[src/rtl/fp32_mult_responder_if.sv]
// Handshake bundle between the filter controller (master) and the fp32 multiplier (slave).
// FP32_MULT_FLAGS_EN adds the registered exception flags {invalid, overflow, underflow, inexact}.
interface fp32_mult_responder_if;
    logic [31:0] a;
    logic [31:0] b;
    logic        operation_nd;
    logic        operation_rfd;
    logic [31:0] result;
    logic        rdy;
`ifdef FP32_MULT_FLAGS_EN
    logic [3:0]  flags;

    modport master (output a, b, operation_nd, input operation_rfd, result, rdy, flags);
    modport slave  (input a, b, operation_nd, output operation_rfd, result, rdy, flags);
`else
    modport master (output a, b, operation_nd, input operation_rfd, result, rdy);
    modport slave  (input a, b, operation_nd, output operation_rfd, result, rdy);
`endif
endinterface

[src/rtl/fp32_mult_responder.sv]
// Four-cycle IEEE-754 single multiplier (RNE, flush-to-zero) on the nd/rfd/rdy handshake.
// Optional macro FP32_MULT_FLAGS_EN adds the flags output, registered alongside result.
module fp32_mult_responder #(
    parameter logic [31:0] QNAN = 32'h7FC00000
) (
    input  logic                 clk,
    input  logic                 rst,
    fp32_mult_responder_if.slave bus
);
    localparam logic [1:0] S_IDLE = 2'd0;
    localparam logic [1:0] S_MUL  = 2'd1;
    localparam logic [1:0] S_NORM = 2'd2;
    localparam logic [1:0] S_RND  = 2'd3;

    logic [1:0]        r_state;
    logic [31:0]       r_a, r_b;
    logic [47:0]       r_prod;
    logic signed [9:0] r_exp;
    logic              r_sign, r_nan, r_inf, r_zero;
    logic [23:0]       r_mant;
    logic              r_guard, r_sticky;
    logic [31:0]       r_result;
    logic              r_rdy;

    // MUL: operand classification and raw significand product
    logic [7:0]        w_ea, w_eb;
    logic [22:0]       w_fa, w_fb;
    logic              w_a_zero, w_b_zero, w_a_inf, w_b_inf, w_a_nan, w_b_nan;
    logic [47:0]       w_prod;
    logic signed [9:0] w_exp_sum;

    assign w_ea      = r_a[30:23];
    assign w_eb      = r_b[30:23];
    assign w_fa      = r_a[22:0];
    assign w_fb      = r_b[22:0];
    assign w_a_zero  = (w_ea == 8'h00);
    assign w_b_zero  = (w_eb == 8'h00);
    assign w_a_inf   = (w_ea == 8'hFF) && (w_fa == 23'd0);
    assign w_b_inf   = (w_eb == 8'hFF) && (w_fb == 23'd0);
    assign w_a_nan   = (w_ea == 8'hFF) && (w_fa != 23'd0);
    assign w_b_nan   = (w_eb == 8'hFF) && (w_fb != 23'd0);
    assign w_prod    = 48'({1'b1, w_fa}) * 48'({1'b1, w_fb});
    assign w_exp_sum = {2'b00, w_ea} + {2'b00, w_eb} - 10'd127;

    // NORM: product lies in [1,4); a set bit 47 means one extra binade
    logic [23:0]       w_norm_mant;
    logic              w_norm_guard, w_norm_sticky;
    logic signed [9:0] w_norm_exp;

    assign w_norm_mant   = r_prod[47] ? r_prod[47:24] : r_prod[46:23];
    assign w_norm_guard  = r_prod[47] ? r_prod[23]    : r_prod[22];
    assign w_norm_sticky = r_prod[47] ? |r_prod[22:0] : |r_prod[21:0];
    assign w_norm_exp    = r_exp + {9'd0, r_prod[47]};

    // RND: a carry out of the mantissa leaves 1.000..., so renormalise by one
    logic              w_round_up;
    logic [24:0]       w_mant_rnd;
    logic signed [9:0] w_exp_fin;
    logic [22:0]       w_frac;
    logic              w_ovf, w_unf;
    logic [31:0]       w_result;

    assign w_round_up = r_guard & (r_sticky | r_mant[0]);
    assign w_mant_rnd = {1'b0, r_mant} + 25'(w_round_up);
    assign w_exp_fin  = r_exp + {9'd0, w_mant_rnd[24]};
    assign w_frac     = w_mant_rnd[24] ? w_mant_rnd[23:1] : w_mant_rnd[22:0];
    assign w_ovf      = (w_exp_fin >= 10'sd255);
    assign w_unf      = (w_exp_fin <= 10'sd0);

    always_comb begin
        w_result = {r_sign, w_exp_fin[7:0], w_frac};
        if (r_nan)       w_result = QNAN;
        else if (r_inf)  w_result = {r_sign, 8'hFF, 23'd0};
        else if (r_zero) w_result = {r_sign, 31'd0};
        else if (w_ovf)  w_result = {r_sign, 8'hFF, 23'd0};
        else if (w_unf)  w_result = {r_sign, 31'd0};
    end

    // Control: state, rdy pulse and the held result
    always_ff @(posedge clk) begin
        if (rst) begin
            r_state  <= S_IDLE;
            r_rdy    <= 1'b0;
            r_result <= 32'h0000_0000;
        end else begin
            r_rdy <= 1'b0;
            case (r_state)
                S_IDLE: if (bus.operation_nd) r_state <= S_MUL;
                S_MUL:  r_state <= S_NORM;
                S_NORM: r_state <= S_RND;
                S_RND: begin
                    r_result <= w_result;
                    r_rdy    <= 1'b1;
                    r_state  <= S_IDLE;
                end
                default: r_state <= S_IDLE;
            endcase
        end
    end

`ifdef FP32_MULT_FLAGS_EN
    logic       r_denorm;
    logic [3:0] r_flags, w_flags;

    always_comb begin
        w_flags = {3'b000, r_guard | r_sticky};
        if (r_nan)       w_flags = 4'b1000;
        else if (r_inf)  w_flags = 4'b0000;
        else if (r_zero) w_flags = {2'b00, r_denorm, r_denorm};
        else if (w_ovf)  w_flags = 4'b0101;
        else if (w_unf)  w_flags = 4'b0011;
    end

    always_ff @(posedge clk) begin
        if (rst)                    r_flags <= 4'b0000;
        else if (r_state == S_RND)  r_flags <= w_flags;
    end

    always_ff @(posedge clk) begin
        if (r_state == S_MUL) r_denorm <= (w_a_zero && w_fa != 23'd0) || (w_b_zero && w_fb != 23'd0);
    end

    assign bus.flags = r_flags;
`endif

    // NOTE: pure datapath registers carry no reset; the control path alone decides when they matter.
    always_ff @(posedge clk) begin
        case (r_state)
            S_IDLE: if (bus.operation_nd) begin
                r_a <= bus.a;
                r_b <= bus.b;
            end
            S_MUL: begin
                r_prod <= w_prod;
                r_exp  <= w_exp_sum;
                r_sign <= r_a[31] ^ r_b[31];
                r_nan  <= w_a_nan | w_b_nan | (w_a_inf & w_b_zero) | (w_b_inf & w_a_zero);
                r_inf  <= w_a_inf | w_b_inf;
                r_zero <= w_a_zero | w_b_zero;
            end
            S_NORM: begin
                r_mant   <= w_norm_mant;
                r_guard  <= w_norm_guard;
                r_sticky <= w_norm_sticky;
                r_exp    <= w_norm_exp;
            end
            default: ;
        endcase
    end

    assign bus.operation_rfd = (r_state == S_IDLE);
    assign bus.result        = r_result;
    assign bus.rdy           = r_rdy;
endmodule

[src/flat_wrapper.sv]
// flat-port wrapper written by rule: the top's interface ports become plain ports
module fp32_mult_responder_flat 
#(
    parameter logic [31:0] QNAN = 32'h7FC00000
)
  (clk, rst, bus_a, bus_b, bus_operation_nd, bus_operation_rfd, bus_result, bus_rdy);
  fp32_mult_responder_if bus_i ();
  input  logic clk;
  input  logic rst;
  input wire logic [$bits(bus_i.a)-1:0] bus_a;
  input wire logic [$bits(bus_i.b)-1:0] bus_b;
  input wire logic [$bits(bus_i.operation_nd)-1:0] bus_operation_nd;
  output wire logic [$bits(bus_i.operation_rfd)-1:0] bus_operation_rfd;
  output wire logic [$bits(bus_i.result)-1:0] bus_result;
  output wire logic [$bits(bus_i.rdy)-1:0] bus_rdy;
  assign bus_i.a = bus_a;
  assign bus_i.b = bus_b;
  assign bus_i.operation_nd = bus_operation_nd;
  assign bus_operation_rfd = bus_i.operation_rfd;
  assign bus_result = bus_i.result;
  assign bus_rdy = bus_i.rdy;
  fp32_mult_responder #(.QNAN(QNAN)) u_core (.clk(clk), .rst(rst), .bus(bus_i));
endmodule
[config.mk]
export PLATFORM = asap7
export DESIGN_NAME = fp32_mult_responder_flat
export DESIGN_NICKNAME = d
export VERILOG_FILES = /design/src/rtl/fp32_mult_responder_if.sv /design/src/rtl/fp32_mult_responder.sv /design/src/flat_wrapper.sv
export SDC_FILE = /design/constraint.sdc
export NUM_CORES = 2
export LEC_CHECK = 0
export BUFFER_PORTS_ARGS = -buffer_cell BUFx2_ASAP7_75t_R
export CAP_MARGIN = 20
export CORE_UTILIZATION = 55
export CORNER = BC
export CTS_CLUSTER_SIZE = 25
export DETAILED_ROUTE_END_ITERATION = 16
export PLACE_DENSITY = 0.75
export REMOVE_ABC_BUFFERS = 1
export SYNTH_ARGS = -nofsm -noshare
export SYNTH_HDL_FRONTEND = slang
export SYNTH_SLANG_ARGS = --single-unit
[constraint.sdc]
# times in ps, capacitances in fF
create_clock -name clk -period 725 [get_ports clk]
set_input_delay 36.25 -clock clk [delete_from_list [all_inputs] [get_ports clk]]
set_output_delay 36.25 -clock clk [all_outputs]
set_load 5 [all_outputs]
## Yosys cells after proc, flatten, opt, wreduce, memory -nomap -nowiden

Index checks and enable logic that the tools add are counted.

- Bits of input ports: 67
- Bits in registers: 187
- Word-level logic and storage cells: 67

- Order comparisons: 2
- Reduce and logical (&&, ||, !) cells: 15
- Equality and inequality tests: 6
- Multiply operators: 1
- Mux-type cells: 13
- Bitwise logic cells: 10
- Add/sub/neg operators: 5

Operators with widths:

| kind | count |
|---|---|
| $mux W31 | 4 |
| $mul A24 B24 Y48 | 1 |
| $logic_not A23 Y1 | 2 |
| $mux W23 | 2 |
| $reduce_bool A23 Y1 | 2 |
| $mux W32 | 1 |
| $add A24 B1 Y25 | 1 |
| $reduce_or A23 Y1 | 1 |
| $reduce_or A22 Y1 | 1 |
| $add A10 B1 Y10 | 2 |
| $pmux W10 S2 | 1 |
| $eq A8 B8 Y1 const B | 2 |
| $logic_not A8 Y1 | 2 |
| $ge A10 B9 Y1 const B | 1 |
| $le A10 B1 Y1 const B | 1 |
| $sub A10 B7 Y10 const B | 1 |
| $add A8 B8 Y9 | 1 |
| $pmux W2 S4 | 1 |
| $or A1 B1 Y1 | 6 |
| $eq A2 B2 Y1 const B | 2 |
| $logic_and A1 B1 Y1 | 4 |
| $and A1 B1 Y1 | 3 |
| $mux W1 | 3 |
| $eq A2 B1 Y1 const B | 1 |
| 6 further kinds | 6 |

## Longest topological paths before layout

- Depth in word-level cells: 10
- Mapped depth: 27

## Least setup slack after synthesis

No wires, ideal clock.

- Kind: flip-flop to flip-flop
- Start point: register u_core.r_a[22]
- End point: register u_core.r_prod[45]
- Arrival time: 685.6 ps
- Setup time: 15.2 ps
- Path slack: 24.3 ps
- Stages on the path, launching flop included: 24
- Required time: 709.8 ps
- Cells stage by stage: DFFHQNx1 > BUFx2 > BUFx2 > BUFx2 > NOR2x1 > FAx1 > FAx1 > INVx1 > FAx1 > FAx1 > INVx1 > FAx1 > INVx1 > FAx1 > INVx1 > FAx1 > XOR2x2 > AND5x1 > NAND2x1 > AO21x1 > NAND3x1 > AND2x2 > AO211x2 > OA211x2

- Cells in the longest elaborated chain, start to end: 1

RTL lines:

| item | line | text |
|---|---|---|
| start, declared | fp32_mult_responder.sv:16 | `logic [31:0] r_a, r_b;` |
| start signal, assigned | fp32_mult_responder.sv:130 | `r_a <= bus.a;` |
| $mul A24 B24 Y48 | fp32_mult_responder.sv:42 | `assign w_prod = 48'({1'b1, w_fa}) * 48'({1'b1, w_fb});` |
| end signal, assigned | fp32_mult_responder.sv:134 | `r_prod <= w_prod;` |
| end, declared | fp32_mult_responder.sv:17 | `logic [47:0] r_prod;` |

Every way passes these cells.
A chain may end at the register's enable or synchronous reset.

## Final worst setup path

- Start point: register u_core.r_b[4]
- End point: register u_core.r_prod[45]

- Cells in the longest elaborated chain, start to end: 1

RTL lines:

| item | line | text |
|---|---|---|
| start, declared | fp32_mult_responder.sv:16 |  |
| start signal, assigned | fp32_mult_responder.sv:131 | `r_b <= bus.b;` |
| $mul A24 B24 Y48 | fp32_mult_responder.sv:42 |  |

Every way passes these cells.

==> run_results.csv <==
group,metric,value,unit
floorplanning,io_pins,101,
synth,synth-async-reset-ratio,0,%
clock_network,postCtsResizedCells,0,
synth,yosysWarnings,1,
synth,yosysTopAreaCell,"FAx1",
setup_path,path_delay_family,"adder cells",
timing,fmax,1442,MHz
timing,min_period_over_period,95.63,%
timing,slew_headroom,37.65,%
setup_path,crit_top_cell,"FAx1",
timing,skew,10.70,ps
floorplanning,start_util,55.54,%
setup_path,crit_path_end_kind,"register",
setup_path,crit_path_start_kind,"register",
placement,dp_hpwl,6355,µm
timing,hold_viol,0,
setup_path,critical_path_class,"reg2reg",
routing,drc_errors,0,
timing,period_minus_slack,693.3,ps
setup_path,crit_path_max_incr_delay,78,ps
clock_network,cts.path.max_buffers,2,
routing,viasPerCell,6.780,
grt,grt_pass1_vias,25249,
timing,finalSetupViolations,0,
routing,drt-total-wl,7525,µm
cells_and_area,syn_to_final_growth,7.715,%
routing,drt-initial-drc-count,715,
synth,yosysSeqAreaShare,13.97,%
grt,grt_first_pass_wirelength,12540,µm
setup_path,cp.required,782,ps
clock_network,cts_tree,"done",
routing,wl_per_cell,1.911,µm
synth,synthCells,3520,
timing,finalMaxSlewViolations,0,
synth,synth_area,390.4,µm²
grt,globalRoute.totalOverflow,0,
synth,synth_top_flop_cell,"DFFHQNx1",
cells_and_area,nets,4214,
routing,vias,26693,
clock_network,clock_latency,68,ps
synth,syn_area_per_cell,0.1109,µm²
grt,grt_max_degree,83,
floorplanning,die_w,28.64,µm
job,cap_violations,0,
grt,use_m4,2.481,%
floorplanning,core-area,703.0,µm²
synth,post-synth-top-count-cell,"INVx1",
clock_network,numCtsBuffers,17,
synth,synth-seq-cells,187,
routing,firstDrtPassIters,5,
clock_network,clock_sinks,187,
grt,grt.total_usage,11.52,%
clock_network,htreeDepth,4,
timing,fin_tns_setup,0,ps
status,outcome,"complete, no violations",
setup_path,cpMaxStageDelayCell,"FAx1",
synth,synth_top_area_share,24.52,%
synth,yosys-top-cells-area,"FAx1 25%, DFFHQNx1 14%, NOR2x1 14%",
grt,m3_usage,23.50,%
timing,rsz0062_at_grt,"no",
synth,netlist-cell-type-count,49,
grt,busiest_layer,"M2",
clock_network,root_buffer,"BUFx8",
placement,place_congestion,0.6059,
floorplanning,dieHeight,28.64,µm
floorplanning,die_area,820.4,µm²
clock_network,path_clk_slew,12,ps
hold_path,hold_class,"in2reg",
floorplanning,rows,98,
placement,portBuffers,100,
setup_path,crit_buf_inv,6,
cells_and_area,antenna_cells,0,
setup_path,cp_max_fo,12,
grt,groute.layer.m2.usage,28.45,%
timing,tightest_slew,199.5,ps
synth,synth_common_cells,"902 x INVx1, 612 x NOR2x1, 469 x FAx1",
setup_path,crit_chain,"BUFx6f > BUFx3 > NOR2x1 > FAx1 > INVx1 > FAx1 > INVx1 > FAx1 > INVx1 > FAx1 > XOR2x2 > FAx1 > INVx1 > FAx1 > OA22x2 > OR4x1 > AO21x1 > OA211x2 > AO21x1 > NAND3x1 > AND2x2 > AO211x2 > OA211x2",
cells_and_area,layout-drive-gt1-share,27.63,%
setup_path,arrival,750,ps
routing,postRouteAntennaNets,0,
==> kinds of logic (layout without fill, tap and decap cells) <==
kind of cell,after synthesis,after routing,synth area share (%)
XOR/XNOR,251,251,10.31
adder cells (fa/ha/maj),531,531,26.60
buffers and inverters,1107,1278,13.98
AND/OR/NAND/NOR,1047,1047,24.07
flip-flops,187,187,13.97
AO/OA/AOI/OAI,397,397,11.07
==> flip-flops by register name (all words and copies together) (netlist names) <==
| signal | flops |
|---|---|
| u_core.bus.rdy | 1 |
| u_core.bus.result | 32 |
| u_core.r_sign | 1 |
| u_core.r_b | 32 |
| u_core.r_inf | 1 |
| u_core.r_nan | 1 |
| u_core.r_prod | 48 |
| u_core.r_guard | 1 |
| u_core.r_sticky | 1 |
| u_core.r_a | 32 |
| u_core.r_state | 2 |
| u_core.r_mant | 24 |
| u_core.r_exp | 10 |
| u_core.r_zero | 1 |
==> layer usage <==
metal  vias to the layer above  wire [µm]
M7                           -          0
M6                           0          0
M5                           0        114
M4                         108        905
M3                        1706       3835
M2                       15145       2669
M1                        9734          -
==> layout make-up <==
class / count / area (µm²)
clock buffer: 19 / 5.497
clock inverter: 13 / 3.397
fill: 3762 / 282.4
inverter: 902 / 39.45
multi-input combinational: 2226 / 281.5
sequential: 187 / 54.53
tap: 246 / 7.173
timing repair buffer: 344 / 29.01
==> layout by cell type, fill, tap and decap left out, types with 62 or more instances in the layout <==
cell type | synthesis | layout
OA21x2 | 80 | 80
INVx1 | 902 | 902
XNOR2x2 | 155 | 155
AO21x1 | 155 | 155
MAJx2 | 62 | 62
AND2x2 | 67 | 67
DFFHQNx1 | 187 | 187
XOR2x2 | 96 | 96
NOR2x1 | 612 | 612
BUFx2 | 202 | 227
BUFx3 | 0 | 82
NAND2x1 | 91 | 90
OR2x2 | 95 | 95
FAx1 | 469 | 469
==> worst paths after layout <==
check | slack, ps | endpoint | start | cells after the start
min | 3 | u_core.r_b[4] | bus_b[4] | 3
min reg2reg | 34 | u_core.r_prod[0] | u_core.r_prod[0] | 1
max | 32 | u_core.r_prod[45] | u_core.r_b[4] | 23
max reg2reg | 32 | u_core.r_prod[45] | u_core.r_b[4] | 23
==> worst reg2reg max path, stage delays in order, from the launching register on <==
cell and delay [ps]:
DFFHQNx1 39, BUFx6f 18, BUFx3 31, NOR2x1 21
FAx1 33, INVx1 16, FAx1 32, INVx1 14
FAx1 31, INVx1 14, FAx1 50, XOR2x2 35
FAx1 30, INVx1 14, FAx1 79, OA22x2 40
OR4x1 27, AO21x1 16, OA211x2 33, AO21x1 26
NAND3x1 24, AND2x2 26, AO211x2 22, OA211x2 19
==> repair_timing <==
| item | CTS | global route |
|---|---|---|
| endpoints found under the setup margin | 0 | 1 |
| setup buffers | 0 | 0 |
| hold buffers | 126 | 0 |
| hold endpoints to repair | 69 | 0 |
==> per-stage QoR <==
| step | util (%) | hold slack [ps] | setup WS [ps] | cells | cell area, µm² |
|---|---|---|---|---|---|
| 6_report | 59.82 | 2.805 | 31.69 | 3937 | 420.6 |
| 5_1_grt | 59.82 | 0.3941 | 0.1056 | 3937 | 420.6 |
| 4_1_cts | 59.82 | 0.1665 | 26.24 | 3937 | 420.6 |
| 3_5_place_dp | 57.25 | 34.51 | 23.29 | 3779 | 402.5 |
| 3_3_place_gp | 57.22 | 34.11 | 35.62 | 3778 | 402.2 |
| 2_1_floorplan | - | 32.93 | 15.25 | 3315 | 375.3 |
Power is left out: the tool's default activity adds up to more than one toggle a clock period on the data nets, which glitch-free logic cannot reach.
